===== config.mk =====
export PLATFORM = asap7
export DESIGN_NAME = lcd_hex_driver
export DESIGN_NICKNAME = d
export VERILOG_FILES = /design/src/rtl/lcd_pkg.sv /design/src/rtl/lcd_bus_cycle.sv /design/src/rtl/lcd_hex_driver.sv
export SDC_FILE = /design/constraint.sdc
export NUM_CORES = 1
export LEC_CHECK = 0
export BUFFER_PORTS_ARGS = -buffer_cell BUFx2_ASAP7_75t_R
export CORE_MARGIN = 1.2
export CORE_UTILIZATION = 50
export CORNER = WC
export DETAILED_ROUTE_END_ITERATION = 10
export PLACE_DENSITY = 0.71
export SETUP_SLACK_MARGIN = 30.0
export SYNTH_ARGS = -nofsm -noshare
export SYNTH_HDL_FRONTEND = slang
export SYNTH_SLANG_ARGS = --single-unit

===== constraint.sdc =====
# times in ps, capacitances in fF
create_clock -name iCLK -period 600 [get_ports iCLK]
set_input_delay 60 -clock iCLK [delete_from_list [all_inputs] [get_ports iCLK]]
set_output_delay 60 -clock iCLK [all_outputs]
set_load 5 [all_outputs]

===== src/rtl/lcd_pkg.sv =====
// Shared definitions for the HD44780 hex display driver: command bytes,
// sequencer and bus-phase encodings, and the nibble-to-ASCII helper.
package lcd_pkg;

  localparam logic [7:0] CMD_FUNC_SET = 8'h38;
  localparam logic [7:0] CMD_DISP_ON  = 8'h0C;
  localparam logic [7:0] CMD_CLEAR    = 8'h01;
  localparam logic [7:0] CMD_ENTRY    = 8'h06;
  localparam logic [7:0] CMD_LINE1    = 8'h80;
  localparam logic [7:0] CHAR_ZERO    = 8'h30;
  localparam logic [7:0] CHAR_X       = 8'h78;

  typedef enum logic [1:0] {
    ST_INIT,
    ST_SET_ADDR,
    ST_WR_CHAR
  } lcd_state_t;

  typedef enum logic [1:0] {
    PH_IDLE,
    PH_SETUP,
    PH_PULSE,
    PH_WAIT
  } bus_phase_t;

  function automatic logic [7:0] nib2ascii(input logic [3:0] n);
    if (n < 4'd10) return 8'h30 + {4'h0, n};
    else           return 8'h41 + ({4'h0, n} - 8'd10);
  endfunction

  function automatic logic [7:0] init_cmd(input logic [1:0] idx);
    case (idx)
      2'd0:    return CMD_FUNC_SET;
      2'd1:    return CMD_DISP_ON;
      2'd2:    return CMD_CLEAR;
      default: return CMD_ENTRY;
    endcase
  endfunction

endpackage


===== src/rtl/lcd_bus_cycle.sv =====
// One LCD bus write: SETUP (1 cycle), EN pulse, then post-write wait.
// Start pulse in, done pulse out one cycle after the wait expires.
module lcd_bus_cycle
  import lcd_pkg::*;
#(
  parameter int EN_HIGH_CYCLES    = 16,
  parameter int CMD_WAIT_CYCLES   = 2600,
  parameter int CLEAR_WAIT_CYCLES = 100000
) (
  input  logic       i_clk,
  input  logic       i_rst_n,
  input  logic       i_start,
  input  logic       i_rs,
  input  logic [7:0] i_data,
  output logic       o_en,
  output logic       o_rs,
  output logic [7:0] o_data,
  output logic       o_done
);

  localparam int MAX_A = (CLEAR_WAIT_CYCLES > EN_HIGH_CYCLES) ? CLEAR_WAIT_CYCLES : EN_HIGH_CYCLES;
  localparam int MAXV  = (MAX_A > CMD_WAIT_CYCLES) ? MAX_A : CMD_WAIT_CYCLES;
  localparam int CW    = $clog2(MAXV + 1);

  localparam logic [CW-1:0] EN_LOAD    = CW'(EN_HIGH_CYCLES - 1);
  localparam logic [CW-1:0] CMD_LOAD   = CW'(CMD_WAIT_CYCLES - 1);
  localparam logic [CW-1:0] CLEAR_LOAD = CW'(CLEAR_WAIT_CYCLES - 1);

  bus_phase_t    r_phase;
  logic [CW-1:0] r_cnt;
  logic          r_en;
  logic          r_rs;
  logic [7:0]    r_data;
  logic          r_done;
  logic          w_is_clear;

  assign w_is_clear = !r_rs && (r_data == CMD_CLEAR);

  // Down-counters load N-1 so each phase lasts exactly N cycles.
  always_ff @(posedge i_clk or negedge i_rst_n) begin
    if (!i_rst_n) begin
      r_phase <= PH_IDLE;
      r_cnt   <= '0;
      r_en    <= 1'b0;
      r_rs    <= 1'b0;
      r_data  <= 8'h00;
      r_done  <= 1'b0;
    end else begin
      r_done <= 1'b0;
      case (r_phase)
        PH_IDLE: begin
          if (i_start) begin
            r_rs    <= i_rs;
            r_data  <= i_data;
            r_phase <= PH_SETUP;
          end
        end
        PH_SETUP: begin
          r_en    <= 1'b1;
          r_cnt   <= EN_LOAD;
          r_phase <= PH_PULSE;
        end
        PH_PULSE: begin
          if (r_cnt == '0) begin
            r_en    <= 1'b0;
            r_cnt   <= w_is_clear ? CLEAR_LOAD : CMD_LOAD;
            r_phase <= PH_WAIT;
          end else begin
            r_cnt <= r_cnt - 1'b1;
          end
        end
        default: begin
          if (r_cnt == '0) begin
            r_done  <= 1'b1;
            r_phase <= PH_IDLE;
          end else begin
            r_cnt <= r_cnt - 1'b1;
          end
        end
      endcase
    end
  end

  assign o_en   = r_en;
  assign o_rs   = r_rs;
  assign o_data = r_data;
  assign o_done = r_done;

endmodule


===== src/rtl/lcd_hex_driver.sv =====
// Drives a 16x2 HD44780 LCD: init sequence, then line 1 refreshed with Msg as 8 hex digits.
// Define LCD_PREFIX_EN to emit a "0x" prefix ahead of the digits.
module lcd_hex_driver
  import lcd_pkg::*;
#(
  parameter int EN_HIGH_CYCLES    = 16,
  parameter int CMD_WAIT_CYCLES   = 2600,
  parameter int CLEAR_WAIT_CYCLES = 100000
) (
  input  logic        iCLK,
  input  logic        iRST_N,
  input  logic [31:0] Msg,
  output logic        oREADY,
  output logic [7:0]  LCD_DATA,
  output logic        LCD_RW,
  output logic        LCD_EN,
  output logic        LCD_RS
);

`ifdef LCD_PREFIX_EN
  localparam logic [3:0] LAST_CHAR = 4'd9;
`else
  localparam logic [3:0] LAST_CHAR = 4'd7;
`endif

  lcd_state_t  r_state;
  logic [3:0]  r_idx;
  logic [31:0] r_snap;
  logic        r_ready;
  logic        r_wait;
  logic        r_start;
  logic        r_cmd_rs;
  logic [7:0]  r_cmd_data;

  logic        w_done;
  logic [2:0]  w_dig_idx;
  logic [4:0]  w_shift;
  logic [3:0]  w_nib;
  logic [7:0]  w_char;

`ifdef LCD_PREFIX_EN
  assign w_dig_idx = 3'(r_idx - 4'd2);
`else
  assign w_dig_idx = r_idx[2:0];
`endif

  // Digit 0 is the most significant nibble of the frame snapshot.
  assign w_shift = {3'd7 - w_dig_idx, 2'b00};
  assign w_nib   = r_snap[w_shift +: 4];

  always_comb begin
    w_char = nib2ascii(w_nib);
`ifdef LCD_PREFIX_EN
    if (r_idx == 4'd0)      w_char = CHAR_ZERO;
    else if (r_idx == 4'd1) w_char = CHAR_X;
`endif
  end

  // r_wait: a transaction is in flight; the next byte is issued once done returns.
  always_ff @(posedge iCLK or negedge iRST_N) begin
    if (!iRST_N) begin
      r_state    <= ST_INIT;
      r_idx      <= 4'd0;
      r_snap     <= 32'h0;
      r_ready    <= 1'b0;
      r_wait     <= 1'b0;
      r_start    <= 1'b0;
      r_cmd_rs   <= 1'b0;
      r_cmd_data <= 8'h00;
    end else begin
      r_start <= 1'b0;
      if (!r_wait) begin
        r_start <= 1'b1;
        r_wait  <= 1'b1;
        case (r_state)
          ST_INIT: begin
            r_cmd_rs   <= 1'b0;
            r_cmd_data <= init_cmd(r_idx[1:0]);
          end
          ST_SET_ADDR: begin
            r_cmd_rs   <= 1'b0;
            r_cmd_data <= CMD_LINE1;
          end
          default: begin
            r_cmd_rs   <= 1'b1;
            r_cmd_data <= w_char;
          end
        endcase
      end else if (w_done) begin
        r_wait <= 1'b0;
        case (r_state)
          ST_INIT: begin
            if (r_idx == 4'd3) begin
              r_state <= ST_SET_ADDR;
              r_idx   <= 4'd0;
              r_snap  <= Msg;
              r_ready <= 1'b1;
            end else begin
              r_idx <= r_idx + 4'd1;
            end
          end
          ST_SET_ADDR: begin
            r_state <= ST_WR_CHAR;
            r_idx   <= 4'd0;
          end
          default: begin
            if (r_idx == LAST_CHAR) begin
              r_state <= ST_SET_ADDR;
              r_idx   <= 4'd0;
              r_snap  <= Msg;
            end else begin
              r_idx <= r_idx + 4'd1;
            end
          end
        endcase
      end
    end
  end

  lcd_bus_cycle #(
    .EN_HIGH_CYCLES   (EN_HIGH_CYCLES),
    .CMD_WAIT_CYCLES  (CMD_WAIT_CYCLES),
    .CLEAR_WAIT_CYCLES(CLEAR_WAIT_CYCLES)
  ) u_bus (
    .i_clk  (iCLK),
    .i_rst_n(iRST_N),
    .i_start(r_start),
    .i_rs   (r_cmd_rs),
    .i_data (r_cmd_data),
    .o_en   (LCD_EN),
    .o_rs   (LCD_RS),
    .o_data (LCD_DATA),
    .o_done (w_done)
  );

  assign oREADY = r_ready;
  assign LCD_RW = 1'b0;

endmodule


Yosys cells after proc, flatten, opt, wreduce, memory -nomap -nowiden
Index checks and enable logic that the tools add are counted.
{"block": "classes", "muxes": 28, "div_mod_pow": 0, "order_cmp": 1, "shift": 1, "n_bitwise": 2, "addsub": 6, "reduce_logical": 20, "multipliers": 0, "n_eq_ne": 12}
{"operator": "$mux 32", "count": 2}
{"operator": "$pmux 32 s2", "count": 1}
{"operator": "$mux 17", "count": 3}
{"operator": "$pmux 17 s3", "count": 1}
{"operator": "$shiftx 32x6->4", "count": 1}
{"operator": "$pmux 6 s3", "count": 1}
{"operator": "$logic_not 17->1", "count": 1}
{"operator": "$sub 17x1->17 const B", "count": 1}
{"operator": "$pmux 8 s2", "count": 1}
{"operator": "$mux 2", "count": 5}
{"operator": "$add 7x8->8 const A", "count": 1}
{"operator": "$eq 8x1->1 const B", "count": 1}
{"operator": "$mux 4", "count": 2}
{"operator": "$mux 8", "count": 1}
{"operator": "$pmux 4 s2", "count": 1}
{"operator": "$reduce_and 2->1", "count": 4}
{"operator": "$reduce_and 4->1", "count": 2}
{"operator": "$add 6x4->7 const A", "count": 1}
{"operator": "$mux 1", "count": 7}
{"operator": "$eq 2x1->1 const B", "count": 3}
{"operator": "$logic_not 2->1", "count": 3}
{"operator": "$pmux 2 s3", "count": 1}
{"operator": "$reduce_bool 3->1", "count": 2}
{"operator": "$reduce_and 5->1", "count": 1}
{"operator": "19 further kinds", "count": 23}
{"block": "totals", "latch_bits": 0, "mem_bits_rw": 0, "romBits": 0, "input_bits": 34, "mem_count": 0, "word_cells": 84, "reg_bits": 80, "output_inout_bits": 12}

Depth between registers and ports, before layout
Gate-level depths: netlist of run 1.
{"block": "depth", "depth_word": 6, "mapped_depth": 9, "depth_no_buf": 8}

Modules after synthesis
From an unflattened synthesis of run 1, not the netlist that was laid out.
{"block": "hier_totals", "cells_unflattened": 454, "hier_area_um2": 65.275}
{"mod": "lcd_hex_driver", "area_each_um2": 38.768, "cells_each": 267, "seq_area_each_um2": 18.575, "n_inst": 1}
{"mod": "lcd_bus_cycle", "area_each_um2": 26.506, "cells_each": 187, "seq_area_each_um2": 11.372, "n_inst": 1}

Worst setup path after synthesis of run 1
Ideal clock, no wire load.
{"block": "synth_timing", "path_type": "flip-flop to flip-flop", "start": "register u_bus.r_cnt[3]", "end": "register u_bus.r_cnt[3]", "arrival_ps": 478.2, "setup_slack_ps": 83.6, "path_buffers": 0, "required_time_ps": 561.8, "period_less_slack_ps": 516.4, "setup_ps": 38.2, "stages_incl_launch_ff": 9, "cell_sequence": "DFFASRHQNx1 > AND5x2 > AND5x2 > AND3x4 > AO21x2 > INVx4 > AND2x4 > OA211x2 > AOI21x1"}
{"block": "synth_via", "elab_chain_cells": 3, "word_cells_on_any_way": 7, "cone_classes": "add/sub (1); eq/ne (1); mux (3); reduce/logical (2)"}
{"item": "start: declaration", "line_no": "lcd_bus_cycle.sv:30", "rtl": "logic [CW-1:0] r_cnt;"}
{"item": "start signal: assignment", "line_no": "lcd_bus_cycle.sv:66", "rtl": "r_cnt <= w_is_clear ? CLEAR_LOAD : CMD_LOAD;"}
{"item": "start signal: assignment", "line_no": "lcd_bus_cycle.sv:69", "rtl": "r_cnt <= r_cnt - 1'b1;"}
{"item": "start signal: assignment", "line_no": "lcd_bus_cycle.sv:77", "rtl": "r_cnt <= r_cnt - 1'b1;"}
{"item": "$sub 17x1->17 / $logic_not 17->1 (equally long branches)"}
{"item": "$mux 17 (tied with other cells)", "line_no": "lcd_bus_cycle.sv:73", "rtl": "if (r_cnt == '0) begin"}
{"item": "$pmux 17 s3 / $reduce_and 2->1 (equally long branches)"}
Several ways; a longest one is shown, not always the timed one. The select of a mux whose other input is x is not followed.
A chain may end at the register's enable or synchronous reset.

Final worst setup path of run 1
{"block": "layout_timing", "start": "register u_bus.r_cnt[1]", "end": "register u_bus.r_cnt[3]"}
The elaborated chain is that of the path after synthesis.

==> key figures, run 1 <==
Drt
  – Number of remaining DRC errors: 0
  – Total wirelength of the detailed-routed design: 1070 um
  – DRC marker count from the first detailed-route iteration: 128
  – DR WL/cell: 1.61 um
  – Drt first pass iters: 4
  – Post-detailed-route count of antenna-violating nets: 0
  – Via density per instance: 6.44
  – Vias: 4264

Status
  – Outcome: finished clean

Clock network
  – Number of gates resized after CTS: 0
  – Clock input transition at the sequential cells of the worst setup and hold paths: 38 ps
  – Post-CTS repair timing setup buffer count: 0
  – # clock sinks: 78
  – Clock tree from TritonCTS: done
  – Maximum count of clock buffers along a single path: 2
  – Number of levels in the clock H-tree: 3
  – Skew-Pair Late Insertion Delay: 94 ps
  – Root buffer cell: BUFx4
  – Number of buffers inserted during clock tree synthesis: 9

Timing
  – Max Clock Skew: 6.69 ps
  – Final critical path time including I/O delays and setup: 542 ps
  – Final Hold Violating Endpoints: 0
  – Slew at the pin with the worst max-slew slack: 231 ps
  – Final-layout setup total negative slack: 0 ps
  – Max Freq: 1840 MHz
  – Total of endpoints with negative setup slack in the final report: 0
  – Relative slew slack: 27.9%
  – Max-slew violation count: 0
  – RSZ-0062 raised after global routing: false
  – Tcrit/Tclk final: 90.4%

Placed design
  – Placer's final routability congestion estimate: 0.551
  – Post-DP HPWL: 791 um
  – Number of buffers inserted by port buffering: 44
  – Placement Cell Area: 69.4 sq um

Setup path
  – Data arrival time of the worst path: 605 ps
  – Data required time of the critical path: 663 ps
  – Endpoint type of the worst setup path: flop
  – Worst setup path startpoint: u_bus.r_cnt[1]$_DFFE_PN0P_
  – WS Path Type: reg2reg
  – Startpoint of the most critical register-to-register path: u_bus.r_cnt[1]$_DFFE_PN0P_
  – Crit path launch type: flop
  – Worst Path Max Fanout: 10

GRT
  – Grt ovf: 0
  – Pin count of the biggest net entering global routing: 52
  – Global routing usage summed across all routing layers: 7.53%
  – First-pass GRT wire length: 1800 um
  – Vias in the first global route: 3960

Finish
  – Design area: 73.4 sq um
  – Ant diodes: 0
  – Synth-to-Final Area Change: 19.5%
  – Fill cell total of the finished layout: 643
  – Share of post-route cells with drive strength above 1: 29.2%
  – Number of nets in the finished design: 611

Floorplan
  – Core Rows: 40
  – Area of the placeable core: 119 sq um
  – Initial Utilization: 51.6%
  – Overall die area: 182 sq um
  – Horizontal extent of the die: 13.5 um
  – Vertical die dimension: 13.5 um
  – I/O pin cnt: 46

Synth
  – Flip-flop and latch count after synthesis: 78
  – Number of distinct library cells after synthesis: 39
  – Fraction of the yosys area taken by sequential cells: 48.1%
  – Share of the synthesized area in the top cell type: 48.1%
  – Largest area contributor in the netlist: DFFASRHQNx1
  – Yosys Warn Count: 1
  – Mapped cell area: 61.4 sq um
  – Leading register cell type out of synthesis: DFFASRHQNx1
  – Cells taking the most area after synthesis: DFFASRHQNx1, AO21x1, NOR2x1
  – Asr flop ratio synth: 100%
  – Number of instances in the synthesized netlist: 428
  – Mean Syn Cell Area: 0.144 sq um

Power and ir drop
  – Pwr Density: 2220 mW/mm^2
  – Worst vdd rail ir drop: 0.00129 V
  – Leak pwr: 847 nW

Min path
  – Min-Delay Path Class: in2async

Run
  – Max cap viols: 0
==> cell usage in the layout (no fill, tap or decap), types with 3 or more instances in the layout <==
cell type | netlist | final
AND2x2 | 12 | 12
AND3x1 | 11 | 11
AND4x1 | 9 | 9
AND5x1 | 3 | 3
AO21x1 | 57 | 57
AO221x1 | 3 | 3
AO32x1 | 5 | 5
AOI21x1 | 6 | 6
AOI22x1 | 3 | 3
BUFx2 | 24 | 83
BUFx4 | 0 | 9
DFFASRHQNx1 | 78 | 78
INVx1 | 48 | 48
INVx4 | 1 | 3
NAND2x1 | 39 | 39
NOR2x1 | 41 | 41
OA211x2 | 17 | 17
OA21x2 | 21 | 21
OAI21x1 | 6 | 6
OAI22x1 | 4 | 4
OR3x1 | 13 | 13
TIEHIx1 | 1 | 78
==> stage by stage <==
stage               cells  util (%)  worst slack (ps)  hold slack [ps]  power (W)
global placement      615      58.3              64.4             85.9  0.0000810
CTS                   662      61.7              59.8             6.90   0.000163
floorplan             505         -              83.6             31.8  0.0000757
detailed placement    615      58.3              60.6             85.3  0.0000811
global route          662      61.7              42.2             7.00   0.000168
finish                662      61.7              57.8             5.41   0.000163
==> power breakdown <==
part | leakage [nW] | internal, W | switching (W)
clock | 31.6 | 0.0000388 | 0.0000424
combinational | 661 | 0.00000438 | 0.00000655
sequential | 154 | 0.0000698 | 0
total | 847 | 0.000113 | 0.0000489
==> layout make-up <==
cell class / instances / area [sq um] / area share (%)
sequential: 78 / 29.6 / 40.3
multi-input combinational: 271 / 27.3 / 37.2
timing repair buffer: 89 / 6.75 / 9.19
tie: 79 / 3.46 / 4.71
tap: 80 / 2.33 / 3.18
inverter: 49 / 2.19 / 2.98
clock buffer: 12 / 1.50 / 2.04
clock inverter: 4 / 0.321 / 0.437
==> kinds of logic (layout without fill, tap and decap cells) <==
kind of cell           count (synthesis)  after routing  share of synthesized area, %
other                                  2             79                         0.142
AO/OA/AOI/OAI                        130            130                          22.6
buffers and inverters                 77            154                          7.26
flip-flops                            78             78                          48.1
AND/OR/NAND/NOR                      139            139                          21.4
XOR/XNOR                               2              2                         0.522
==> per-layer routing <==
layer	part of all wire (%)	global-route usage [%]	vias to the layer above	wire [um]
M3	50	15.1	216	536
M1	-	-	1672	-
M5	2.7	2.68	0	29
M7	0	0	-	0
M4	8.1	2.10	28	87
M2	39	17.1	2348	415
M6	0	0	0	0
==> repair_timing <==
action	in CTS	in global routing
setup endpoints to repair	0	0
hold buffers	31	0
hold endpoints to repair	31	0
==> state kept, by name (all words and copies together) (netlist names) <==
signal	cells
u_bus.r_cnt	17
r_cmd_data	7
u_bus.o_rs	1
u_bus.o_en	1
u_bus.r_phase	2
r_wait	1
r_start	1
u_bus.o_done	1
oREADY	1
u_bus.o_data	7
r_snap	32
r_idx	4
r_state	2
r_cmd_rs	1
==> worst max-delay path, stage by stage, from the launching register on <==
cell and delay, ps:
DFFASRHQNx1 116, AND5x2 80, AND5x2 87, AND3x4 50, AO21x2 41, INVx4 27, AND2x4 34, OA211x2 54
AOI21x1 20
==> Yosys cell counts (all sizes together) (4+ instances only) <==
cell / count
DFFASRHQN: 78
AO21: 58
INV: 49
NOR2: 41
NAND2: 39
BUF: 28
OA21: 21
OA211: 17
AND2: 13
OR3: 13
AND3: 12
AND4: 11
AOI21: 6
OAI21: 6
AND5: 5
AO32: 5
OAI22: 4
==> path summary, 6_finish.rpt <==
| check | slack (ps) | endpoint | depth (start not counted) |
|---|---|---|---|
| setup / recovery | 58 | u_bus.r_cnt[3]$_DFFE_PN0P_ | 8 |
| hold / removal | 5 | u_bus.o_data[7]$_DFFE_PN0P_ | 1 |
| setup reg to reg | 58 | u_bus.r_cnt[3]$_DFFE_PN0P_ | 8 |
| hold reg to reg | 85 | u_bus.o_en$_DFFE_PN0P_ | 1 |
| max in group asynchronous | 423 | r_idx[0]$_DFFE_PN0P_ | 2 |
| min in group iCLK | 9 | r_snap[12]$_DFFE_PN0P_ | 4 |
(Power assumes the default switching activity.)
==> run 2, diff against run 1 <==
--- a/config.mk
+++ b/config.mk
@@ -9,6 +9,7 @@
 export CORE_MARGIN = 1.2
 export CORE_UTILIZATION = 50
 export CORNER = WC
+export CTS_BUF_LIST = BUFx16f_ASAP7_75t_R
 export DETAILED_ROUTE_END_ITERATION = 10
 export PLACE_DENSITY = 0.71
 export SETUP_SLACK_MARGIN = 30.0
==> key figures, run 2 (same netlist as run 1, synthesis figures left out) <==
Floorplan
  – Initial Utilization: 51.6% (unchanged)
  – Horizontal extent of the die: 13.5 um (unchanged)
  – Overall die area: 182 sq um (unchanged)
  – Area of the placeable core: 119 sq um (unchanged)
  – Vertical die dimension: 13.5 um (unchanged)
  – I/O pin cnt: 46 (unchanged)
  – Core Rows: 40 (unchanged)

Min path
  – Min-Delay Path Class: in2reg
  – Min-Delay Path Depth: 2

Timing
  – Max Clock Skew: 4.97 ps (-1.71 ps)
  – Max Freq: 1840 MHz (about the same)
  – Final critical path time including I/O delays and setup: 542 ps (-0.203 ps)
  – Tcrit/Tclk final: 90.3% (about the same)
  – Max-slew violation count: 0 (unchanged)
  – Final Hold Violating Endpoints: 0 (unchanged)
  – RSZ-0062 raised after global routing: false
  – Relative slew slack: 27.8% (-0.040 points)
  – Slew at the pin with the worst max-slew slack: 231 ps (+0.129 ps)
  – Final-layout setup total negative slack: 0 ps (unchanged)
  – Total of endpoints with negative setup slack in the final report: 0 (unchanged)

Finish
  – Synth-to-Final Area Change: 18.4%
  – Fin cells: 631 (-4.7%)
  – Max reg flops: 32 (unchanged)
  – Number of nets in the finished design: 580 (-5.1%)
  – Share of post-route cells with drive strength above 1: 25.2% (-4.0 points)
  – Design area: 72.7 sq um (-0.95%)
  – Fill cell total of the finished layout: 676 (+5.1%)
  – Commonest non-fill, non-tap cells in the layout: DFFASRHQNx1, TIEHIx1, AO21x1
  – Largest Register: r_snap
  – Registers with the most flip-flops: r_snap (32), u_bus.r_cnt (17)
  – Ant diodes: 0 (unchanged)

Clock network
  – Maximum count of clock buffers along a single path: 2 (unchanged)
  – Clock tree from TritonCTS: done
  – Root buffer cell: BUFx16f
  – Number of hold buffers added after cts: 0 (-100%)
  – Number of gates resized after CTS: 0 (unchanged)
  – # clock sinks: 78 (unchanged)
  – Skew-Pair Late Insertion Delay: 66 ps (-28 ps)
  – Number of levels in the clock H-tree: 3 (unchanged)
  – Number of buffers inserted during clock tree synthesis: 9 (unchanged)
  – Post-CTS repair timing setup buffer count: 0 (unchanged)
  – Clock input transition at the sequential cells of the worst setup and hold paths: 17 ps (-21 ps)

Placed design
  – Placer's final routability congestion estimate: 0.551 (unchanged)
  – Post-DP HPWL: 791 um (unchanged)
  – Placed cells: 615 (unchanged)
  – Number of buffers inserted by port buffering: 44 (unchanged)
  – Placement Cell Area: 69.4 sq um (unchanged)

Setup path
  – Endpoint type of the worst setup path: flop
  – Crit path launch type: flop
  – Setup slack of the most critical reg-to-reg path: 58 ps (about the same)
  – WS Path Type: reg2reg
  – FF-to-FF path depth: 8 (unchanged)
  – Data required time of the critical path: 633 ps (-30 ps)
  – Data arrival time of the worst path: 575 ps (-30 ps)
  – Worst Path Max Fanout: 10 (unchanged)

GRT
  – First-pass GRT wire length: 1780 um (-1.2%)
  – Vias in the first global route: 3795 (-4.2%)
  – Global routing usage summed across all routing layers: 7.44% (-0.085 points)
  – Pin count of the biggest net entering global routing: 52 (unchanged)
  – Grt ovf: 0 (unchanged)

Power and ir drop
  – Overall Power: 0.000215 W (+32%)
  – Leak pwr: 857 nW (+1.2%)
  – Worst vdd rail ir drop: 0.00211 V (+64%)
  – Pwr Density: 2950 mW/mm^2 (+33%)

Drt
  – DR WL/cell: 1.68 um (+4.3%)
  – DRC marker count from the first detailed-route iteration: 121 (-5.5%)
  – Drt first pass iters: 3 (-1)
  – Post-detailed-route count of antenna-violating nets: 0 (unchanged)
  – Number of remaining DRC errors: 0 (unchanged)
  – Total wirelength of the detailed-routed design: 1060 um (-0.56%)
  – Vias: 4144 (-2.8%)
  – Via density per instance: 6.57 (+2.0%)

Status
  – Outcome: finished clean

Run
  – Max cap viols: 0 (unchanged)
run 2: path summary, 6_finish.rpt:
check,startpoint,to
setup / recovery,u_bus.r_cnt[3]$_DFFE_PN0P_,u_bus.r_cnt[3]$_DFFE_PN0P_
setup reg to reg,u_bus.r_cnt[3]$_DFFE_PN0P_,u_bus.r_cnt[3]$_DFFE_PN0P_
hold reg to reg,r_cmd_data[7]$_DFFE_PN0N_,r_cmd_data[7]$_DFFE_PN0N_
max in group asynchronous,iRST_N,r_idx[0]$_DFFE_PN0P_
min in group asynchronous,iRST_N,u_bus.o_data[7]$_DFFE_PN0P_
hold / removal,Msg[30],r_snap[30]$_DFFE_PN0P_
run 2: cell type report:
type / count / area [sq um] / share of cell area [%]
Clock buffer: 9 / 2.89 / 3.97
Clock inverter: 7 / 0.496 / 0.681
Timing Repair Buffer: 58 / 4.49 / 6.17
Sequential cell: 78 / 29.6 / 40.6
Inverter: 49 / 2.19 / 3.01
Multi-Input combinational cell: 271 / 27.3 / 37.6
Tie cell: 79 / 3.46 / 4.75
Tap cell: 80 / 2.33 / 3.21
run 2: per-layer routing:
metal	wire [um]	GRT usage [%]	share of wire, %
M4	85	2.17	8.0
M2	419	17.3	39
M5	28	2.36	2.6
M6	0	0	0
M7	0	0	0
M3	530	14.7	50
run 2: metrics by stage:
stage                     utilization [%]  setup slack (ps)  hold slack, ps
after floorplan                         -              83.6            31.8
after global placement               58.3              64.4            85.9
after detailed placement             58.3              60.6            85.3
after CTS                            61.1              61.0            24.8
after global routing                 61.1              47.2            24.1
final                                61.1              58.0            25.2
run 2: critical path, stage by stage (launching register included):
cell and delay [ps]:
DFFASRHQNx1 108, AND5x2 84, AND5x2 87, AND3x4 51, AO21x2 41, INVx4 28
AND2x4 34, OA211x2 55, AOI21x1 20
run 2: where the power goes:
part           internal, W  switching [W]    total, W
clock network    0.0000837      0.0000512    0.000135
logic           0.00000239     0.00000592  0.00000894
registers        0.0000707              0   0.0000709
total             0.000157      0.0000571    0.000215
==> run 3, diff against run 2 <==
--- a/config.mk
+++ b/config.mk
@@ -5,6 +5,7 @@
 export SDC_FILE = /design/constraint.sdc
 export NUM_CORES = 1
 export LEC_CHECK = 0
+export ABC_AREA = 1
 export BUFFER_PORTS_ARGS = -buffer_cell BUFx2_ASAP7_75t_R
 export CORE_MARGIN = 1.2
 export CORE_UTILIZATION = 50
==> key figures, run 3 <==
Status
  – Outcome: finished clean

Floorplan
  – Area of the placeable core: 126 sq um (+5.5%)
  – Core Rows: 41 (+2.5%)
  – Horizontal extent of the die: 13.8 um (+2.5%)
  – Initial Utilization: 51.9% (+0.29 points)
  – Vertical die dimension: 13.8 um (+2.5%)
  – I/O pin cnt: 46 (unchanged)
  – Overall die area: 191 sq um (+5.0%)

Setup path
  – Worst Path Max Fanout: 46 (+36)
  – Crit-path cells: INVx3, NAND2x1, NOR2x1, OA21x2, NAND2x1, NOR2x1, BUFx5, NOR2x1, AO21x1
  – Top Family by Delay on Critical Path: simple AND/OR/NAND/NOR gates
  – Data required time of the critical path: 632 ps (about the same)
  – Slowest Stage Delay on Critical Path: 132 ps (+24 ps)
  – Buf+Inv Stages, Crit Path: 2 (+1)
  – Data arrival time of the worst path: 565 ps (-10 ps)
  – Crit path launch type: flop
  – Worst path most repeated cell: NOR2x1
  – CP max-delay cell: DFFASRHQNx1
  – Endpoint type of the worst setup path: flop
  – WS Path Type: reg2reg

Finish
  – Fill cell total of the finished layout: 698 (+3.3%)
  – Max reg flops: 32 (unchanged)
  – Commonest non-fill, non-tap cells in the layout: NOR2x1, DFFASRHQNx1, TIEHIx1
  – Number of nets in the finished design: 605 (+4.3%)
  – Largest Register: r_snap
  – Design area: 75.8 sq um (+4.2%)
  – Synth-to-Final Area Change: 16.2%
  – Share of post-route cells with drive strength above 1: 20.2% (-5.0 points)
  – Registers with the most flip-flops: r_snap (32), u_bus.r_cnt (17)
  – Most common cell after layout, fill and taps aside: NOR2x1
  – Ant diodes: 0 (unchanged)
  – Final core utilization: 60.4% (-0.78 points)

Timing
  – Tcrit/Tclk final: 88.8% (-1.5 points)
  – Final Hold Violating Endpoints: 0 (unchanged)
  – Slew at the pin with the worst max-slew slack: 226 ps (-4.98 ps)
  – Max Clock Skew: 6.78 ps (+1.81 ps)
  – Final-layout setup total negative slack: 0 ps (unchanged)
  – Max-slew violation count: 0 (unchanged)
  – Minimum setup slack in the final design: 67.1 ps (+9.10 ps)
  – RSZ-0062 raised after global routing: false
  – Relative slew slack: 29.4% (+1.6 points)
  – Max Freq: 1880 MHz (+1.7%)
  – Total of endpoints with negative setup slack in the final report: 0 (unchanged)
  – Final critical path time including I/O delays and setup: 533 ps (-9.10 ps)

Clock network
  – Number of buffers inserted during clock tree synthesis: 9 (unchanged)
  – Number of hold buffers added after cts: 0 (unchanged)
  – # clock sinks: 78 (unchanged)
  – Skew-Pair Late Insertion Delay: 67 ps (+2 ps)
  – Clock input transition at the sequential cells of the worst setup and hold paths: 15 ps (-2 ps)
  – Maximum count of clock buffers along a single path: 2 (unchanged)
  – Clock tree from TritonCTS: done
  – Number of levels in the clock H-tree: 3 (unchanged)
  – Root buffer cell: BUFx16f

Synth
  – Number of instances in the synthesized netlist: 452 (+5.6%)
  – Number of distinct library cells after synthesis: 34 (-13%)
  – Mean Syn Cell Area: 0.144 sq um (+0.47%)
  – Share of the synthesized area in the top cell type: 45.4% (-2.8 points)
  – Most common library cells after synthesis: NOR2x1, DFFASRHQNx1, AO21x1
  – Cell with the most instances after synthesis: NOR2x1
  – Fraction of the yosys area taken by sequential cells: 45.4% (-2.8 points)
  – Leading register cell type out of synthesis: DFFASRHQNx1
  – Yosys Warn Count: 1 (unchanged)
  – Largest area contributor in the netlist: DFFASRHQNx1
  – Cells taking the most area after synthesis: DFFASRHQNx1, NOR2x1, AO21x1
  – Flip-flop and latch count after synthesis: 78 (unchanged)
  – Asr flop ratio synth: 100% (unchanged)
  – Mapped cell area: 65.2 sq um (+6.1%)

Drt
  – Post-detailed-route count of antenna-violating nets: 0 (unchanged)
  – DRC marker count from the first detailed-route iteration: 98 (-19%)
  – Vias: 4030 (-2.8%)
  – M3 wirelength from detailed routing: 523 um (-1.3%)
  – M2 routed wirelength after detailed routing: 424 um (+1.2%)
  – Via density per instance: 6.14 (-6.5%)
  – Drt first pass iters: 2 (-1)
  – Total wirelength of the detailed-routed design: 1060 um (-0.47%)
  – Number of remaining DRC errors: 0 (unchanged)
  – M4 Wirelength: 73 um (-14%)
  – DR WL/cell: 1.61 um (-4.3%)

Placed design
  – Place WS: 43.1 ps (-17.5 ps)
  – Placer's final routability congestion estimate: 0.570 (+3.4%)
  – Number of buffers inserted by port buffering: 44 (unchanged)
  – Post-DP HPWL: 809 um (+2.3%)
  – Placement Cell Area: 72.5 sq um (+4.6%)

Run
  – Max cap viols: 0 (unchanged)

Power and ir drop
  – Pwr Density: 2750 mW/mm^2 (-6.8%)
  – Leak pwr: 882 nW (+3.0%)
  – Worst vdd rail ir drop: 0.00196 V (-7.1%)

GRT
  – First-pass GRT wire length: 1810 um (+1.2%)
  – Grt ovf: 0 (unchanged)
  – Global routing usage summed across all routing layers: 7.18% (-0.26 points)
  – Pin count of the biggest net entering global routing: 47 (-9.6%)
  – Vias in the first global route: 3910 (+3.0%)

Min path
  – Min-Delay Path Class: in2reg
run 3: kinds of logic after synthesis:
family,share of synthesized area [%]
AOI/OAI and AO/OA,21.8
xor gates and xnor gates,1.97
buffers and inverters,6.98
DFF,45.4
other,0.134
and+or+nand+nor,23.8
run 3: worst paths after layout:
| path | from | to | slack (ps) | depth (start not counted) |
|---|---|---|---|---|
| setup / recovery | r_idx[2]$_DFFE_PN0P_ | r_snap[25]$_DFFE_PN0P_ | 67 | 9 |
| setup reg to reg | r_idx[2]$_DFFE_PN0P_ | r_snap[25]$_DFFE_PN0P_ | 67 | 9 |
| hold reg to reg | oREADY$_DFFE_PN0P_ | oREADY$_DFFE_PN0P_ | 83 | 1 |
| max in group asynchronous | iRST_N | r_idx[2]$_DFFE_PN0P_ | 416 | 2 |
| min in group asynchronous | iRST_N | u_bus.r_cnt[7]$_DFFE_PN0P_ | 27 | 1 |
| hold / removal | Msg[5] | r_snap[5]$_DFFE_PN0P_ | 25 | 2 |
run 3: per-stage QoR:
stage               hold WS, ps   power, W  instances
floorplan                  31.8  0.0000758        529
global placement           82.1  0.0000810        641
detailed placement         82.3  0.0000810        641
CTS                        24.7   0.000210        655
global route               21.9   0.000215        656
finish                     24.6   0.000208        656
run 3: cell type report:
type / instances / area, sq um / share of cell area [%]
clock inverter: 5 / 0.277 / 0.366
multi-input combinational: 302 / 31.0 / 40.9
timing repair buffer: 55 / 4.11 / 5.43
tie: 79 / 3.46 / 4.56
tap: 82 / 2.39 / 3.16
clock buffer: 9 / 2.89 / 3.81
inverter: 46 / 2.10 / 2.77
sequential: 78 / 29.6 / 39.0
run 3: report_power, final:
group | switching [W] | internal (W) | leakage (nW)
sequential | 0 | 0.0000708 | 154
combinational | 0.00000582 | 0.00000237 | 662
clock | 0.0000468 | 0.0000818 | 66.8
run 3: timing repair:
item / in CTS / in global routing
resized for setup: 0 / 1
setup endpoints to repair: 0 / 7
setup buffers: 0 / 1
run 3: layer usage:
layer	up-vias	part of all wire [%]	track usage, %
M1	1609	-	-
M2	2221	40	15.8
M3	170	49	14.5
M4	30	6.9	2.18
M5	0	3.5	2.79
M6	0	0	0
M7	-	0	0
